### config.mk
export PLATFORM = ihp-sg13g2
export DESIGN_NAME = multicycle_ctrl
export DESIGN_NICKNAME = d
export VERILOG_FILES = /design/src/rtl/cpu19_pkg.sv /design/src/rtl/mem_wait_timer.sv /design/src/rtl/multicycle_ctrl.sv
export SDC_FILE = /design/constraint.sdc
export NUM_CORES = 1
export LEC_CHECK = 0
export ABC_AREA = 1
export BUFFER_PORTS_ARGS = -buffer_cell sg13g2_buf_1
export CORE_MARGIN = 20
export CORE_UTILIZATION = 43
export CTS_CLUSTER_DIAMETER = 30
export DETAILED_ROUTE_END_ITERATION = 8
export HOLD_SLACK_MARGIN = 0.03
export PLACE_DENSITY = 0.7
export SLEW_MARGIN = 20
export SYNTH_ARGS = -nofsm -noshare
export SYNTH_HDL_FRONTEND = slang
export SYNTH_SLANG_ARGS = --single-unit
### constraint.sdc
create_clock -name clk -period 1.4 [get_ports clk]
set_input_delay 0.07 -clock clk [delete_from_list [all_inputs] [get_ports clk]]
set_output_delay 0.07 -clock clk [all_outputs]
set_load 0.05 [all_outputs]
### src/rtl/cpu19_pkg.sv
// rtl/cpu19_pkg.sv - shared opcode, state and ALU control encodings for the cpu19 core
package cpu19_pkg;

  typedef enum logic [2:0] {
    S_IDLE   = 3'd0,
    S_FETCH  = 3'd1,
    S_DECODE = 3'd2,
    S_EXEC   = 3'd3,
    S_MEM    = 3'd4,
    S_WB     = 3'd5,
    S_HALT   = 3'd6
  } state_t;

  typedef logic [4:0] opcode_t;

  localparam opcode_t OP_ADD      = 5'b00000;
  localparam opcode_t OP_IMM_A    = 5'b00100;
  localparam opcode_t OP_IMM_B    = 5'b00101;
  localparam opcode_t OP_ALU_LAST = 5'b01001;
  localparam opcode_t OP_JMP      = 5'b01010;
  localparam opcode_t OP_BEQ      = 5'b01011;
  localparam opcode_t OP_BNE      = 5'b01100;
  localparam opcode_t OP_LD       = 5'b01111;
  localparam opcode_t OP_ST       = 5'b10000;
  localparam opcode_t OP_HLT      = 5'b11111;

  localparam logic [4:0] ALU_NONE = 5'b00000;
  // BNE reuses the BEQ compare; only the branch condition is inverted
  localparam logic [4:0] ALU_CMP  = 5'b01011;

  function automatic logic is_alu_op(input opcode_t op);
    return op <= OP_ALU_LAST;
  endfunction

  function automatic logic is_exec_op(input opcode_t op);
    return is_alu_op(op) || (op inside {OP_JMP, OP_BEQ, OP_BNE, OP_LD, OP_ST});
  endfunction

  function automatic logic uses_sbsc(input opcode_t op);
    return op inside {OP_IMM_A, OP_IMM_B, OP_ST, OP_BEQ, OP_BNE, OP_JMP};
  endfunction

  function automatic logic [4:0] alu_code(input opcode_t op);
    return (op == OP_BNE) ? ALU_CMP : op;
  endfunction

endpackage

### src/rtl/mem_wait_timer.sv
// rtl/mem_wait_timer.sv - counts data-memory wait cycles and flags a timeout
module mem_wait_timer #(
  parameter int MAX = 15
) (
  input  logic clk,
  input  logic rst_n,
  input  logic i_clear,
  input  logic i_enable,
  output logic o_expired
);

  localparam int W = $clog2(MAX + 1);

  logic [W-1:0] r_count;

  // Expiry is seen during the MAX-th waiting cycle so the FSM leaves MEM on that edge
  assign o_expired = i_enable && (r_count == W'(MAX - 1));

  always_ff @(posedge clk or negedge rst_n) begin
    if (!rst_n) begin
      r_count <= '0;
    end else if (i_clear) begin
      r_count <= '0;
    end else if (i_enable && !o_expired) begin
      r_count <= r_count + W'(1);
    end
  end

endmodule

### src/rtl/multicycle_ctrl.sv
// rtl/multicycle_ctrl.sv - multi-cycle control FSM for the cpu19 datapath
module multicycle_ctrl
  import cpu19_pkg::*;
#(
  parameter int MEM_WAIT_MAX = 15,
  parameter int RETIRE_W     = 16
) (
  input  logic                clk,
  input  logic                rst_n,
  input  logic                run,
  input  logic [18:0]         instr,
  input  logic [3:0]          flag,
  input  logic                mem_ready,
  output logic                IRWE,
  output logic                PCWE,
  output logic                PCSrc,
  output logic                JMP,
  output logic                RegC,
  output logic                SBSC,
  output logic                RegWE,
  output logic                MemWE,
  output logic                MemRE,
  output logic                DLDM,
  output logic [4:0]          ALUcontrol,
  output logic [2:0]          state,
  output logic                error,
  output logic [RETIRE_W-1:0] retired
);

  state_t              r_state;
  opcode_t             r_opcode;
  logic [1:0]          r_rst_sync;
  logic                r_run_d;
  logic                r_irwe, r_pcwe, r_pcsrc, r_jmp, r_regc, r_sbsc;
  logic                r_regwe, r_memwe, r_memre, r_dldm;
  logic [4:0]          r_alu;
  logic                r_error;
  logic [RETIRE_W-1:0] r_retired;

  logic w_timer_clear, w_timer_en, w_expired;
  logic w_unused;

  assign w_timer_clear = (r_state != S_MEM);
  assign w_timer_en    = (r_state == S_MEM) && !mem_ready;
  assign w_unused      = ^{instr[13:0], flag[2:0]};

  mem_wait_timer #(.MAX(MEM_WAIT_MAX)) u_wait_timer (
    .clk       (clk),
    .rst_n     (rst_n),
    .i_clear   (w_timer_clear),
    .i_enable  (w_timer_en),
    .o_expired (w_expired)
  );

  always_ff @(posedge clk or negedge rst_n) begin
    if (!rst_n) begin
      r_rst_sync <= 2'b00;
    end else begin
      r_rst_sync <= {r_rst_sync[0], 1'b1};
    end
  end

  // Outputs are registered with the state: each branch sets what the next state drives
  always_ff @(posedge clk or negedge rst_n) begin
    if (!rst_n) begin
      r_state   <= S_IDLE;
      r_opcode  <= '0;
      r_run_d   <= 1'b0;
      r_irwe    <= 1'b0;
      r_pcwe    <= 1'b0;
      r_pcsrc   <= 1'b0;
      r_jmp     <= 1'b0;
      r_regc    <= 1'b0;
      r_sbsc    <= 1'b0;
      r_regwe   <= 1'b0;
      r_memwe   <= 1'b0;
      r_memre   <= 1'b0;
      r_dldm    <= 1'b0;
      r_alu     <= ALU_NONE;
      r_error   <= 1'b0;
      r_retired <= '0;
    end else begin
      r_run_d <= run;
      r_irwe  <= 1'b0;
      r_pcwe  <= 1'b0;
      r_pcsrc <= 1'b0;
      r_jmp   <= 1'b0;
      r_regc  <= 1'b0;
      r_sbsc  <= 1'b0;
      r_regwe <= 1'b0;
      r_memwe <= 1'b0;
      r_memre <= 1'b0;
      r_dldm  <= 1'b0;
      r_alu   <= ALU_NONE;

      case (r_state)
        S_IDLE: begin
          if (run && r_rst_sync[1]) begin
            r_state <= S_FETCH;
            r_irwe  <= 1'b1;
            r_pcwe  <= 1'b1;
          end
        end

        S_FETCH: begin
          r_opcode <= instr[18:14];
          r_state  <= S_DECODE;
        end

        S_DECODE: begin
          if (is_exec_op(r_opcode)) begin
            r_state <= S_EXEC;
            r_alu   <= alu_code(r_opcode);
            r_sbsc  <= uses_sbsc(r_opcode);
            r_regc  <= (r_opcode == OP_IMM_A) || (r_opcode == OP_IMM_B);
            r_dldm  <= (r_opcode == OP_LD) || (r_opcode == OP_ST);
            case (r_opcode)
              OP_BEQ: begin
                r_pcwe  <= flag[3];
                r_pcsrc <= flag[3];
              end
              OP_BNE: begin
                r_pcwe  <= !flag[3];
                r_pcsrc <= !flag[3];
              end
              OP_JMP: begin
                r_pcwe  <= 1'b1;
                r_pcsrc <= 1'b1;
                r_jmp   <= 1'b1;
              end
              default: ;
            endcase
          end else if (r_opcode == OP_HLT) begin
            r_state   <= S_HALT;
            r_retired <= r_retired + 1'b1;
          end else begin
            r_error <= 1'b1;
            r_state <= S_HALT;
          end
        end

        S_EXEC: begin
          if (is_alu_op(r_opcode)) begin
            r_state <= S_WB;
            r_regwe <= 1'b1;
          end else if ((r_opcode == OP_LD) || (r_opcode == OP_ST)) begin
            r_state <= S_MEM;
            r_dldm  <= 1'b1;
            r_memre <= (r_opcode == OP_LD);
            r_memwe <= (r_opcode == OP_ST);
          end else begin
            r_retired <= r_retired + 1'b1;
            r_state   <= run ? S_FETCH : S_IDLE;
            r_irwe    <= run;
            r_pcwe    <= run;
          end
        end

        S_MEM: begin
          if (mem_ready) begin
            if (r_opcode == OP_ST) begin
              r_retired <= r_retired + 1'b1;
              r_state   <= run ? S_FETCH : S_IDLE;
              r_irwe    <= run;
              r_pcwe    <= run;
            end else begin
              r_state <= S_WB;
              r_regwe <= 1'b1;
              r_dldm  <= 1'b1;
            end
          end else if (w_expired) begin
            r_error <= 1'b1;
            r_state <= S_HALT;
          end else begin
            r_dldm  <= 1'b1;
            r_memre <= (r_opcode == OP_LD);
            r_memwe <= (r_opcode == OP_ST);
          end
        end

        S_WB: begin
          r_retired <= r_retired + 1'b1;
          r_state   <= run ? S_FETCH : S_IDLE;
          r_irwe    <= run;
          r_pcwe    <= run;
        end

        S_HALT: begin
          if (run && !r_run_d && !r_error) begin
            r_state <= S_FETCH;
            r_irwe  <= 1'b1;
            r_pcwe  <= 1'b1;
          end
        end

        default: r_state <= S_IDLE;
      endcase
    end
  end

  assign IRWE       = r_irwe;
  assign PCWE       = r_pcwe;
  assign PCSrc      = r_pcsrc;
  assign JMP        = r_jmp;
  assign RegC       = r_regc;
  assign SBSC       = r_sbsc;
  assign RegWE      = r_regwe;
  assign MemWE      = r_memwe;
  assign MemRE      = r_memre;
  assign DLDM       = r_dldm;
  assign ALUcontrol = r_alu;
  assign state      = r_state;
  assign error      = r_error;
  assign retired    = r_retired;

endmodule

### ihp-sg13g2_excerpts/config.mk
# Excerpt of ihp-sg13g2/config.mk
# The design's config.mk overrides what is set with ?=.
export DONT_USE_CELLS += \
sg13g2_lgcp_1 \
sg13g2_sighold \
sg13g2_slgcp_1 \
sg13g2_dfrbp_2
export IO_PLACER_V ?= Metal2
export IO_PLACER_H ?= Metal3
export MIN_ROUTING_LAYER    ?= Metal2
export MAX_ROUTING_LAYER    ?= Metal5
### ihp-sg13g2_excerpts/tech.lef
# Excerpt of ihp-sg13g2/lef/sg13g2_tech.lef
LAYER Metal1
  TYPE ROUTING ;
  DIRECTION HORIZONTAL ;
  PITCH 0.42 ;
  WIDTH 0.16 ;
END Metal1
LAYER Metal2
  TYPE ROUTING ;
  DIRECTION VERTICAL ;
  PITCH 0.48 ;
  WIDTH 0.20 ;
END Metal2
LAYER Metal3
  TYPE ROUTING ;
  DIRECTION HORIZONTAL ;
  PITCH 0.42 ;
  WIDTH 0.20 ;
END Metal3
LAYER Metal4
  TYPE ROUTING ;
  DIRECTION VERTICAL ;
  PITCH 0.48 ;
  WIDTH 0.20 ;
END Metal4
LAYER Metal5
  TYPE ROUTING ;
  DIRECTION HORIZONTAL ;
  PITCH 0.42 ;
  WIDTH 0.20 ;
END Metal5
# Excerpt of ihp-sg13g2/lef/sg13g2_stdcell.lef
SITE CoreSite
  CLASS CORE ;
  SIZE 0.48 BY 3.78 ;
END CoreSite
### ihp-sg13g2_excerpts/setRC.tcl
# Excerpt of ihp-sg13g2/setRC.tcl
# Resistance in kohm and capacitance in pF, per um of wire. Final timing uses extracted values instead.
set_layer_rc -layer Metal2 -resistance 2.53519E-03 -capacitance 1.69121E-04
set_layer_rc -layer Metal3 -resistance 1.54329E-03 -capacitance 1.82832E-04
set_layer_rc -layer Metal4 -resistance 6.31424E-04 -capacitance 1.66454E-04
set_layer_rc -layer Metal5 -resistance 6.84051E-04 -capacitance 8.57431E-05
set_wire_rc -signal -resistance 2.07259E-03 -capacitance 1.73072E-04
set_wire_rc -clock -resistance 2.48603E-03 -capacitance 1.44812E-04
### ihp-sg13g2_excerpts/cells.lib
/* Excerpt of the cell library that the flow read, with its values unchanged. Cells: for some kinds
   of gate, the type with the most total area after synthesis (run 1). Some cells of the worst setup
   path after synthesis (run 1) are included. Some of that path's arcs have their delay table, with
   only the index points near the path's slews and loads. Where several tables fit an arc's edges,
   the slowest sets its delay; tables that set no delay on this path are left out. The other tables
   are samples, cut to their first index points. Everything else is left out. */
/* ihp-sg13g2/lib/sg13g2_stdcell_typ_1p20V_25C.lib */
library (sg13g2_stdcell_typ_1p20V_25C) {
  delay_model : table_lookup;
  capacitive_load_unit (1,pf);
  leakage_power_unit : "1pW";
  time_unit : "1ns";
  voltage_unit : "1V";
  input_threshold_pct_fall : 50;
  input_threshold_pct_rise : 50;
  nom_temperature : 25;
  nom_voltage : 1.2;
  output_threshold_pct_fall : 50;
  output_threshold_pct_rise : 50;
  slew_lower_threshold_pct_fall : 20;
  slew_lower_threshold_pct_rise : 20;
  slew_upper_threshold_pct_fall : 80;
  slew_upper_threshold_pct_rise : 80;
  operating_conditions (sg13g2_stdcell_typ_1p20V_25C) {
    process : 1;
    temperature : 25;
    voltage : 1.2;
  }
  power_lut_template (POWER_7x7ds1) {
    variable_1 : input_transition_time;
    variable_2 : total_output_net_capacitance;
  }
  lu_table_template (TIMING_DELAY_7x7ds1) {
    variable_1 : input_net_transition;
    variable_2 : total_output_net_capacitance;
  }
  power_lut_template (passive_POWER_7x1ds1) {
    variable_1 : input_transition_time;
  }
  cell (sg13g2_dfrbpq_1) {
    area : 48.9888;
    cell_leakage_power : 510.516;
    pin (Q) {
      direction : "output";
      function : "IQ";
      timing () {
        related_pin : "CLK";
        timing_sense : non_unate;
        timing_type : rising_edge;
        cell_rise (TIMING_DELAY_7x7ds1) {
          index_1 ("0.0186, 0.0966");
          index_2 ("0.0648, 0.108, 0.18");
          values ( \
            "0.336742, 0.456284, 0.655461", \
            "0.374646, 0.494267, 0.693571" \
          );
        }
      }
    }
    pin (CLK) {
      direction : "input";
      capacitance : 0.00276968;
      internal_power () {
        rise_power (passive_POWER_7x1ds1) {
          index_1 ("0.0186, 0.0966");
          values ( \
            "0.0110468, 0.0106605" \
          );
        }
      }
    }
    pin (D) {
      direction : "input";
      capacitance : 0.00141962;
    }
    pin (RESET_B) {
      direction : "input";
      capacitance : 0.00508666;
    }
    ff (IQ,IQN) {
      clear : "RESET_B'";
      clocked_on : "CLK";
      next_state : "D";
    }
  }
  cell (sg13g2_inv_1) {
    area : 5.4432;
    pin (Y) {
      direction : "output";
      function : "!(A)";
      timing () {
        related_pin : "A";
        timing_sense : negative_unate;
        timing_type : combinational;
        cell_fall (TIMING_DELAY_7x7ds1) {
          index_1 ("0.174, 0.3294, 0.6408");
          index_2 ("0.001, 0.0234, 0.039");
          values ( \
            "0.0504068, 0.151895, 0.196172", \
            "0.0639681, 0.20284, 0.259958", \
            "0.0825663, 0.278092, 0.355484" \
          );
        }
      }
    }
    pin (A) {
      direction : "input";
      capacitance : 0.00286745;
    }
  }
  cell (sg13g2_nand2_1) {
    area : 7.2576;
    cell_leakage_power : 81.2456;
    pin (Y) {
      direction : "output";
      function : "!(A*B)";
      internal_power () {
        related_pin : "B";
        rise_power (POWER_7x7ds1) {
          index_1 ("0.0186, 0.0966, 0.174");
          index_2 ("0.001, 0.0234");
          values ( \
            "0.00191815, 0.00206323", \
            "0.00176814, 0.00192937", \
            "0.00188254, 0.00186873" \
          );
        }
      }
    }
    pin (A) {
      direction : "input";
      capacitance : 0.00288593;
    }
    pin (B) {
      direction : "input";
      capacitance : 0.00297812;
    }
  }
  cell (sg13g2_nand3b_1) {
    area : 12.7008;
    pin (Y) {
      direction : "output";
      function : "!(!A_N*B*C)";
      timing () {
        related_pin : "A_N";
        timing_sense : positive_unate;
        timing_type : combinational;
        cell_rise (TIMING_DELAY_7x7ds1) {
          index_1 ("0.174, 0.3294");
          index_2 ("0.001, 0.0234");
          values ( \
            "0.109583, 0.17525", \
            "0.139806, 0.207043" \
          );
        }
      }
    }
    pin (A_N) {
      direction : "input";
      capacitance : 0.00222256;
    }
    pin (B) {
      direction : "input";
      capacitance : 0.00297309;
    }
    pin (C) {
      direction : "input";
      capacitance : 0.00298984;
    }
  }
  cell (sg13g2_nor2_1) {
    area : 7.2576;
    cell_leakage_power : 82.9235;
    pin (Y) {
      direction : "output";
      function : "!(A+B)";
    }
    pin (A) {
      direction : "input";
      capacitance : 0.00304068;
    }
    pin (B) {
      direction : "input";
      capacitance : 0.00291906;
    }
  }
  cell (sg13g2_nor3_2) {
    area : 16.3296;
    pin (Y) {
      direction : "output";
      function : "!(A+B+C)";
      timing () {
        related_pin : "B";
        timing_sense : negative_unate;
        timing_type : combinational;
        cell_rise (TIMING_DELAY_7x7ds1) {
          index_1 ("0.0186, 0.0966");
          index_2 ("0.001, 0.0468, 0.078");
          values ( \
            "0.0646975, 0.269395, 0.406645", \
            "0.0892436, 0.298488, 0.43628" \
          );
        }
      }
    }
    pin (A) {
      direction : "input";
      capacitance : 0.00575969;
    }
    pin (B) {
      direction : "input";
      capacitance : 0.0057518;
    }
    pin (C) {
      direction : "input";
      capacitance : 0.00557185;
    }
  }
  cell (sg13g2_xnor2_1) {
    area : 14.5152;
    cell_leakage_power : 194.767;
    pin (Y) {
      direction : "output";
      function : "!(A^B)";
      timing () {
        related_pin : "B";
        timing_sense : positive_unate;
        timing_type : combinational;
        when : "A";
        cell_fall (TIMING_DELAY_7x7ds1) {
          index_1 ("0.0966, 0.174, 0.3294");
          index_2 ("0.001, 0.0234, 0.039");
          values ( \
            "0.103958, 0.197621, 0.261463", \
            "0.124748, 0.219568, 0.283388", \
            "0.154555, 0.252014, 0.315671" \
          );
        }
      }
    }
    pin (A) {
      direction : "input";
      capacitance : 0.00562179;
    }
    pin (B) {
      direction : "input";
      capacitance : 0.00508831;
    }
  }
}
# [Cells and area after synthesis (run 1), for the excerpt's cell types]
[synth_cell_usage] cell="dfrbpq_1" count=47 total_area_um2=2302.5
[synth_cell_usage] cell="nand2_1" count=26 total_area_um2=188.7
[synth_cell_usage] cell="xnor2_1" count=11 total_area_um2=159.7
[synth_cell_usage] cell="nor2_1" count=20 total_area_um2=145.2
[synth_cell_usage] cell="inv_1" count=25 total_area_um2=136.1
[synth_cell_usage] cell="nor3_2" count=2 total_area_um2=32.7
[synth_cell_usage] cell="nand3b_1" count=2 total_area_um2=25.4
[synth_cell_usage] cell="other types (19)" count=86 total_area_um2=821.9
[synth_cell_usage] cell="total" count=219 total_area_um2=3812.1

# [Worst setup path after synthesis (run 1), arc by arc]
# Ideal clock, no wire load.
[synth_launch] path_kind="reg2reg" launch_clk_at_ns=0.0000
[synth_arcs] cell="dfrbpq_1" pins="CLK -> Q" edges="rise -> rise" input_slew_ns=0.0000 fanout=6 output_load_pF=0.0703 arc_delay_ns=0.3430
[synth_arcs] cell="inv_1" pins="A -> Y" edges="rise -> fall" input_slew_ns=0.2911 fanout=3 output_load_pF=0.0089 arc_delay_ns=0.1064
[synth_arcs] cell="nor3_1" pins="B -> Y" edges="fall -> rise" input_slew_ns=0.0796 fanout=5 output_load_pF=0.0138 arc_delay_ns=0.2062
[synth_arcs] cell="nand3b_1" pins="A_N -> Y" edges="rise -> rise" input_slew_ns=0.2169 fanout=1 output_load_pF=0.0031 arc_delay_ns=0.1242
[synth_arcs] cell="nand3_1" pins="B -> Y" edges="rise -> fall" input_slew_ns=0.0466 fanout=1 output_load_pF=0.0036 arc_delay_ns=0.0784
[synth_arcs] cell="buf_4" pins="A -> X" edges="fall -> fall" input_slew_ns=0.0599 fanout=7 output_load_pF=0.0254 arc_delay_ns=0.0993
[synth_arcs] cell="nor3_2" pins="B -> Y" edges="fall -> rise" input_slew_ns=0.0354 fanout=5 output_load_pF=0.0170 arc_delay_ns=0.1417
[synth_arcs] cell="nand3_1" pins="A -> Y" edges="rise -> fall" input_slew_ns=0.1524 fanout=1 output_load_pF=0.0051 arc_delay_ns=0.1104
[synth_arcs] cell="xnor2_1" pins="B -> Y" edges="fall -> fall" input_slew_ns=0.0978 fanout=1 output_load_pF=0.0014 arc_delay_ns=0.1061
[synth_capture] arrival_time_ns=1.3156 required_time_ns=1.2708 setup_slack_ns=-0.0448

==> impl_metrics.tcl, run 1 <==
set metrics [dict create \
    outcome "complete, no violations" \
    vias_per_cell 5.45 \
    syn_inst 219 \
    critPathArrivalTime_ns 1.48 \
    synth.net_count 246 \
    clkPwrFrac_pct 13.5 \
    max_freq_mhz 734 \
    use_metal4_pct 0 \
    fin_crit_ns 1.36 \
    startpoint "r_opcode[1]" \
    cts_made_buffers 9 \
    fp.dieH_um 134 \
    yosysUniqueCellTypes 26 \
    fp.coreArea_sq_um 8490 \
    drv_fanout 0 \
    pin_count 62 \
    taps 0 \
    grt_usage_pct 5.14 \
    seqPwrFrac_pct 56.5 \
    gp_congestion 0.480 \
    grt-ovfl-total 0 \
    reg2reg_to "retired[14]" \
    seq_area_frac_synth_pct 60.4 \
    clk_pin_slew_ns 0.05 \
    reg2reg_depth 11 \
    multi_input_area_sq_um 1340 \
    clock_path_buffers 2 \
    maxCapViolations 0 \
    rsz0062_at_grt "true" \
    p_switching_mw 1.27 \
    p_comb_share_pct 30.0 \
    dp_hpwl_um 5030 \
    cpMaxStageDelayCell "dfrbpq_2" \
    start_util_pct 44.9 \
    path_cells "nor2_2 -> nand3_1 -> inv_2 -> nor2_2 -> nor2_2 -> nand3_1 -> buf_8 -> nor3_2 -> nand2_1 -> nor2_1 -> a21oi_1" \
    cts_tree "done" \
    top_usage_layer "Metal2" \
    dp_cells 282 \
    total_leakage_power_nw 257 \
    period_share_pct 97.3 \
    use_metal2_pct 14.0 \
    tightest_slew_ns 0.276 \
    wl_um 6520 \
    cpPeakStageDelay_ns 0.21 \
    synth_top_area_share_pct 60.4 \
    antenna_found_initial 0 \
    ys_warn_count 1 \
    use_metal3_pct 7.46 \
    antenna_cells 0 \
    endpoint "retired[14]" \
    grt_max_degree 9 \
    clock-sinks 47 \
    vias 1699 \
    synthesis.area_sq_um 3810 \
    switching_share_pct 30.6 \
    fin_hold_ws_ns 0.0978 \
    insertion_delay_ns 0.23 \
    crit_top_cell "nor2_2" \
    preCtsSetupSlack_ns -0.00687 \
    drtAntennaViolNets 0 \
    final_layout_size_suffix_gt1_share_pct 13.1 \
    rr_startpoint "r_opcode[1]" \
    synth_area_leaders "dfrbpq_1 60%, nand2_1 5.0%, xnor2_1 4.2%" \
    grt_pass1_vias 1659 \
    drc 0 \
    fin_nets 335 \
    placementRows 24 \
    timing.setup.tns_ns 0 \
    die_x_um 134 \
    h-tree-depth 3 \
    hold_viol 0 \
    cp-start-kind "register" \
    fillers 496 \
    synth_top_cell_by_area "dfrbpq_1" \
    crit_fanout 6 \
    final-instance-count-excl-fill 312 \
    p_int_mw 2.89 \
    syn_area_per_cell_sq_um 17.4 \
    area.sequential_sq_um 2320 \
    finClkSkew_ns 0.00793 \
    die_area_sq_um 18000 \
    io_buffers 44 \
    drv_slew 0 \
    cts-root-buf "buf_4" \
    final_util_pct 54.9 \
    dr.first_iter.drc_count 130 \
    worstSetupPathType "register to register" \
    area_growth_pct 22.3 \
    synth_seq_cells 47 \
    p_per_area_nw_per_um2 894 \
    ff2ff_setup_slack_ns 0.04 \
    grt_pass1_wl_um 10100 \
    crit_required_ns 1.52 \
    hp-class "input port to register" \
    endpoint_kind "register" \
    fin_ws_ns 0.0377 \
    wl_per_cell_um 20.9 \
    drt_pass1_iterations 4 \
    peakVddDrop_v 0.00755 \
    relSlewSlack_pct 89.0 \
    setup_viol_count_final 0 \
]
-- synth_stat cells --
library cell and instances:
inv_2 3, nand2_1 26, or2_1 1, nand4_1 1
buf_1 1, tiehi 1, xor2_1 3, nand3b_1 2
a21o_1 1, xnor2_1 11, nand3_1 13, nor3_1 15
nand2b_1 5, nor2b_1 5, nor4_1 2, nor2_2 6
nor2_1 20, and2_1 3, dfrbpq_1 47, a21oi_1 10
nor3_2 2, and3_1 2, nand2_2 1, o21ai_1 12
inv_1 25, buf_4 1
-- how the worst min path moves through the flow --
stage	from	to	slack, ns	cells past startpoint
final	flag[3]	PCSrc	0.1	3
after global routing	mem_ready	RegWE	0.10	3
after CTS	mem_ready	RegWE	0.10	3
after detailed placement	r_rst_sync[0]	r_rst_sync[1]	0.18	0
after global placement	r_rst_sync[0]	r_rst_sync[1]	0.18	0
after floorplan	run	r_run_d	0.10	0
-- worst max-delay path, delay by kind of cell, from the launching register on --
kind / cells / cell delay (ns)
buf+inv: 2 / 0.19
flops: 1 / 0.21
compound gates: 1 / 0.04
simple gates: 8 / 0.81
-- layer usage --
metal | up-vias | wire length [um]
Metal4 | 0 | 153
Metal2 | 740 | 3620
Metal3 | 33 | 2740
Metal5 | - | 0
Metal1 | 926 | -
-- per-stage QoR --
stage          power [mW]  area (sq um)
3_3_place_gp         3.52          4290
3_5_place_dp         3.55          4290
6_report             4.17          4660
4_1_cts              4.12          4580
2_1_floorplan        3.19          3820
5_1_grt              4.37          4660
-- flip-flops by register name (all words and copies together) (netlist names) --
name                  flops
retired                  16
ALUcontrol                5
r_opcode                  5
u_wait_timer.r_count      4
state                     3
r_rst_sync                2
DLDM                      1
IRWE                      1
JMP                       1
MemRE                     1
MemWE                     1
PCSrc                     1
PCWE                      1
RegC                      1
RegWE                     1
SBSC                      1
error                     1
r_run_d                   1
-- power by group through the flow --
stage	sequential, mW	combinational, mW	clock, mW
3_3_place_gp	2.34	1.18	0
5_1_grt	2.37	1.37	0.630
4_1_cts	2.33	1.21	0.587
3_5_place_dp	2.35	1.20	0
2_1_floorplan	2.64	0.557	0
6_report	2.36	1.25	0.564
-- layout make-up --
type | instances | area share (%)
repair buffers | 80 | 14.1
tie cells | 1 | 0.156
multi-input cells | 141 | 28.8
flip-flops and latches | 47 | 49.8
clock inverters | 1 | 0.117
clock buffers | 14 | 3.58
inverters | 28 | 3.43
-- placed cells by master, fill, tap and decap left out, drive strengths merged --
| cell type | n |
|---|---|
| buf | 88 |
| xor2 | 3 |
| nor2b | 5 |
| a21o | 1 |
| and2 | 3 |
| nor2 | 26 |
| nor4 | 2 |
| dfrbpq | 47 |
| inv | 29 |
| tiehi | 1 |
| dlygate4sd3 | 6 |
| or2 | 1 |
| nand4 | 1 |
| and3 | 2 |
| nand2 | 27 |
| a21oi | 10 |
| xnor2 | 11 |
| nand3 | 13 |
| nand2b | 5 |
| nand3b | 2 |
| nor3 | 17 |
| o21ai | 12 |
-- repair_timing --
item	in CTS	in global routing
pin swaps	1	6
hold buffers	6	0
endpoints found under the hold margin	6	0
resized for setup	0	12
setup buffers	2	7
gates cloned	0	0
endpoints found under the setup margin	3	14
-- logic make-up (layout without fill, tap and decap cells) --
kind of cell / Yosys count / count (layout) / synth area share [%]
flip-flops: 47 / 47 / 60.4
AO/OA/AOI/OAI: 23 / 23 / 5.57
XOR/XNOR: 14 / 14 / 5.33
AND/OR/NAND/NOR: 104 / 104 / 23.8
buffers and inverters: 30 / 123 / 4.71
other: 1 / 1 / 0.190
No activity file was read; power rests on OpenSTA's default activity.
==> inputs of run 2 (changes only) <==
Settings changed: PLACE_DENSITY 0.7 to 0.68.
==> run 2 against run 1 <==
Non-clock buffer count shrank 2. Largest cell class unchanged. Combinational power is essentially flat. Clock skew fell by 0.00096 ns. Die area stayed put. Worst setup slack improved by 0.023 ns. Wire length is 1.6% higher. Global-route usage grew 0.074 points. Design area unchanged. Final cell count is 0.32% lower. Sequential share of layout area increased by 0.078 points. Register-to-register slack improved by 0.02 ns.
==> impl_metrics.tcl, run 2 (synthesis gave the netlist of run 1 again) <==
set metrics [dict create \
    path_buf_inv 0 \
    grt_pass1_wl_um 10200 \
    fin_ws_ns 0.0607 \
    fin_crit_ns 1.34 \
    drv_fanout 0 \
    endpoint_kind "register" \
    grt-ovfl-total 0 \
    hold_viol 0 \
    crit_fanout 5 \
    grt_max_degree 9 \
    tightest_slew_ns 0.283 \
    final_cell_mix "75 x buf_1, 35 x dfrbpq_1, 24 x inv_1, 23 x nand2_1, 20 x nor2_1" \
    grt_usage_pct 5.22 \
    dr.first_iter.drc_count 94 \
    fin_hold_ws_ns 0.102 \
    highest_layer "Metal4" \
    clk_pin_slew_ns 0.05 \
    hp-class "input port to register" \
    cts_made_buffers 9 \
    io_buffers 44 \
    clock-sinks 47 \
    setup_viol_count_final 0 \
    insertion_delay_ns 0.23 \
    area_growth_pct 22.3 \
    gp_congestion 0.477 \
    path_delay_family "simple AND/OR/NAND/NOR gates" \
    placementRows 24 \
    worstSetupPathType "register to register" \
    metal4_length_um 91 \
    cpPeakStageDelay_ns 0.23 \
    fin_nets 333 \
    drt_pass1_iterations 4 \
    die_x_um 134 \
    finClkSkew_ns 0.00697 \
    relSlewSlack_pct 88.7 \
    final_layout_size_suffix_gt1_share_pct 13.8 \
    mostFrequentLayoutCell "buf_1" \
    drc 0 \
    h-tree-depth 3 \
    fillers 483 \
    grt_pass1_vias 1668 \
    p_per_area_nw_per_um2 898 \
    period_share_pct 95.7 \
    peakVddDrop_v 0.00768 \
    crit_required_ns 1.52 \
    antenna_found_initial 0 \
    rsz0062_at_grt "true" \
    antenna_cells 0 \
    pin_count 62 \
    fp.dieH_um 134 \
    wl_per_cell_um 21.3 \
    start_util_pct 44.9 \
    largest_register_ffs 16 \
    fp.coreArea_sq_um 8490 \
    die_area_sq_um 18000 \
    total_leakage_power_nw 258 \
    preCtsSetupSlack_ns 0.0177 \
    critPathArrivalTime_ns 1.45 \
    cpMaxStageDelayCell "dfrbpq_2" \
    wl_um 6630 \
    cp-start-kind "register" \
    max_freq_mhz 747 \
    clock_path_buffers 2 \
    drv_slew 0 \
    drt-metal2-wl_um 3560 \
    outcome "complete, no violations" \
    cts-root-buf "buf_4" \
    vias 1653 \
    dp_hpwl_um 5060 \
    final_util_pct 54.9 \
    taps 0 \
    timing.setup.tns_ns 0 \
    cts_tree "done" \
    wl_metal3_um 2970 \
    crit_top_cell "nor3_2" \
    maxCapViolations 0 \
    path_cells "nand2_2 -> nor2_2 -> nand4_1 -> nor3_2 -> nand3_1 -> nor3_2 -> nand2_1 -> nor2_1 -> a21oi_1" \
    vias_per_cell 5.32 \
    drtAntennaViolNets 0 \
]
## run 2: cell types whose count changed in the layout (fill, tap and decap cells not counted)
cell	before	now
nor3_1	14	13
inv_2	4	5
nor3_2	3	4
dfrbpq_1	37	35
nor2_2	7	6
inv_1	25	24
buf_2	3	2
nor2_1	19	20
dfrbpq_2	10	12
## run 2: path summary, 6_finish.rpt
| path | from | to | slack (ns) | depth (start not counted) |
|---|---|---|---|---|
| max | retired[0] | retired[14] | 0.06 | 9 |
| min reg2reg | r_rst_sync[0] | r_rst_sync[1] | 0.20 | 0 |
| max reg2reg | retired[0] | retired[14] | 0.06 | 9 |
| min in group asynchronous | rst_n | retired[5] | 0.14 | 1 |
| max in group asynchronous | rst_n | u_wait_timer.r_count[3] | 0.83 | 3 |
| min | mem_ready | RegWE | 0.10 | 3 |
## run 2: timing repair
item / 4_1_cts / 5_1_grt
hold buffers: 6 / 0
hold endpoints to repair: 6 / 0
setup buffers: 0 / 7
gates resized for setup: 0 / 15
endpoints found under the setup margin: 0 / 11
## run 2: area by class of cell
type	instances	area [sq um]	share of cell area (%)
Tie cell	1	7.26	0.156
Clock buffer	15	174	3.74
Clock inverter	1	5.44	0.117
Sequential cell	47	2320	49.9
Timing Repair Buffer	78	640	13.7
Inverter	28	161	3.46
Multi-Input combinational cell	141	1350	28.9
## run 2: power by group
part	internal [mW]	switching, mW	total [mW]
Sequential	2.20	0.152	2.36
Clock	0.287	0.301	0.588
Combinational	0.412	0.831	1.24
Total	2.90	1.28	4.19
## run 2: metal layers
| metal | track usage [%] | up-vias |
|---|---|---|
| Metal1 | - | 916 |
| Metal2 | 13.1 | 717 |
| Metal3 | 8.36 | 20 |
| Metal4 | 0.0266 | 0 |
| Metal5 | 0 | - |
## run 2: per-stage QoR
stage	area, sq um	total power [mW]	cells
final	4660	4.19	311
after global routing	4660	4.40	311
after CTS	4570	4.14	304
after detailed placement	4290	3.54	282
after global placement	4290	3.53	282
after floorplan	3820	3.19	219
## run 2: worst min-delay path, stage by stage
cell and delay, ns:
buf_1 0.08, nand2_1 0.07, nand2_1 0.07
==> inputs of run 3 (changes only) <==
==> constraint.sdc (replaced) <==
create_clock -name clk -period 1.4 [get_ports clk]
set_input_delay 0.21 -clock clk [delete_from_list [all_inputs] [get_ports clk]]
set_output_delay 0.21 -clock clk [all_outputs]
set_load 0.05 [all_outputs]
==> run 3 against run 2 <==
Total power increased by 0.33%. Sequential share of layout area increased by 0.61 points. Clock skew increased by 0.0033 ns. Hold slack improved by 0.0093 ns. Clock power decreased by 1%. Worst setup slack got worse by 0.049 ns. Core utilization decreased by 0.75 points. Wire length decreased by 0.88%. Critical path type unchanged. Largest cell class unchanged.
==> impl_metrics.tcl, run 3 (synthesis gave the netlist of run 1 again) <==
set metrics [dict create \
    outcome "complete, no violations" \
    max_freq_mhz 720 \
    final_cell_mix "74 x buf_1, 37 x dfrbpq_1, 25 x inv_1, 22 x nand2_1, 19 x nor2_1" \
    top_usage_layer "Metal2" \
    dr.first_iter.drc_count 81 \
    clock-sinks 47 \
    grt_pass1_wl_um 10200 \
    pin_count 62 \
    metal4_length_um 120 \
    clk_pin_slew_ns 0.05 \
    fp.dieH_um 134 \
    cts_made_buffers 9 \
    tightest_slew_ns 0.269 \
    fp.coreArea_sq_um 8490 \
    cts_tree "done" \
    vias 1640 \
    drv_fanout 0 \
    gp_congestion 0.476 \
    wl_per_cell_um 21.4 \
    drt_pass1_iterations 4 \
    die_x_um 134 \
    use_metal2_pct 13.1 \
    antenna_cells 0 \
    h-tree-depth 3 \
    drt-metal2-wl_um 3550 \
    insertion_delay_ns 0.24 \
    placementRows 24 \
    critPathArrivalTime_ns 1.50 \
    setup_viol_count_final 0 \
    cp-start-kind "register" \
    cts-root-buf "buf_4" \
    worstSetupPathType "register to register" \
    clock_path_buffers 2 \
    io_buffers 44 \
    taps 0 \
    crit_required_ns 1.51 \
    die_area_sq_um 18000 \
    power_mw 4.20 \
    wl_um 6570 \
    period_share_pct 99.2 \
    vias_per_cell 5.34 \
    relSlewSlack_pct 89.3 \
    p_per_area_nw_per_um2 914 \
    crit_top_cell "nand3_1" \
    hold_viol 0 \
    path_cells "nor2_2 -> nand3_1 -> buf_1 -> nand3_1 -> nand2_2 -> nand3_1 -> buf_8 -> nor3_2 -> nand3_1 -> xnor2_1" \
    hp-class "input port to register" \
    area_growth_pct 20.6 \
    grt_pass1_vias 1666 \
    drv_slew 0 \
    finClkSkew_ns 0.0103 \
    largest_register_ffs 16 \
    final_layout_size_suffix_gt1_share_pct 14.3 \
    fin_crit_ns 1.39 \
    path_delay_family "simple AND/OR/NAND/NOR gates" \
    final_area_sq_um 4600 \
    path_buf_inv 2 \
    grt-ovfl-total 0 \
    cpMaxStageDelayCell "dfrbpq_2" \
    start_util_pct 44.9 \
    grt_usage_pct 5.22 \
    peakVddDrop_v 0.0120 \
    use_metal4_pct 0.0533 \
    fillers 478 \
    dp_hpwl_um 5120 \
    placed_cell_area_sq_um 4290 \
    fin_nets 329 \
    drtAntennaViolNets 0 \
    maxCapViolations 0 \
    wl_metal3_um 2890 \
    mostFrequentLayoutCell "buf_1" \
    endpoint_kind "register" \
    crit_fanout 7 \
    rsz0062_at_grt "true" \
    antenna_found_initial 0 \
    cpPeakStageDelay_ns 0.22 \
    grt_max_degree 9 \
    total_leakage_power_nw 265 \
    use_metal3_pct 8.34 \
    drc 0 \
]
==> run 3: report_power, final <==
| group | switching (mW) | internal [mW] | total [mW] |
|---|---|---|---|
| sequential | 0.145 | 2.20 | 2.34 |
| combinational | 0.848 | 0.426 | 1.27 |
| clock | 0.296 | 0.286 | 0.582 |
| total | 1.29 | 2.91 | 4.20 |
==> run 3: cell type report <==
cell class	instances	area [sq um]	area share, %
flip-flops and latches	47	2320	50.5
tie cells	1	7.26	0.158
multi-input cells	141	1350	29.3
clock inverters	1	5.44	0.118
inverters	28	160	3.47
clock buffers	15	174	3.79
repair buffers	74	582	12.7
==> run 3: through the flow <==
step                instances  TNS, ns  worst slack (ns)  hold slack, ns  util, %
floorplan                 219        0           0.00458           0.184        -
global placement          280        0            0.0251           0.184     50.6
detailed placement        280        0            0.0219           0.186     50.6
CTS                       297        0            0.0305           0.103     52.8
global route              307   -0.279           -0.0870          0.0941     54.1
finish                    307        0            0.0117           0.111     54.1
==> run 3: path summary, 6_finish.rpt <==
path | slack (ns) | endpoint | start | depth (start not counted)
setup / recovery | 0.01 | retired[15] | r_opcode[3] | 10
hold / removal | 0.11 | r_run_d | run | 1
setup reg to reg | 0.01 | retired[15] | r_opcode[3] | 10
hold reg to reg | 0.20 | r_rst_sync[1] | r_rst_sync[0] | 0
max in group asynchronous | 0.79 | ALUcontrol[3] | rst_n | 3
min in group asynchronous | 0.31 | retired[11] | rst_n | 1
==> run 3: what timing repair did <==
| item | CTS | global route |
|---|---|---|
| hold buffers | 0 | 0 |
| pin swaps | 1 | 7 |
| gates resized for setup | 0 | 13 |
| setup buffers | 1 | 10 |
| setup endpoints to repair | 3 | 15 |
==> run 3: worst register-to-register path, stage by stage (launching register included) <==
cell and delay, ns:
dfrbpq_2 0.22, nor2_2 0.04, nand3_1 0.05, buf_1 0.10, nand3_1 0.14, nand2_2 0.06, nand3_1 0.14, buf_8 0.12
nor3_2 0.16, nand3_1 0.13, xnor2_1 0.11
==> run 3: per-layer routing <==
layer	vias up	share of wire, %
Metal4	0	1.8
Metal3	20	44
Metal5	-	0
Metal1	913	-
Metal2	707	54
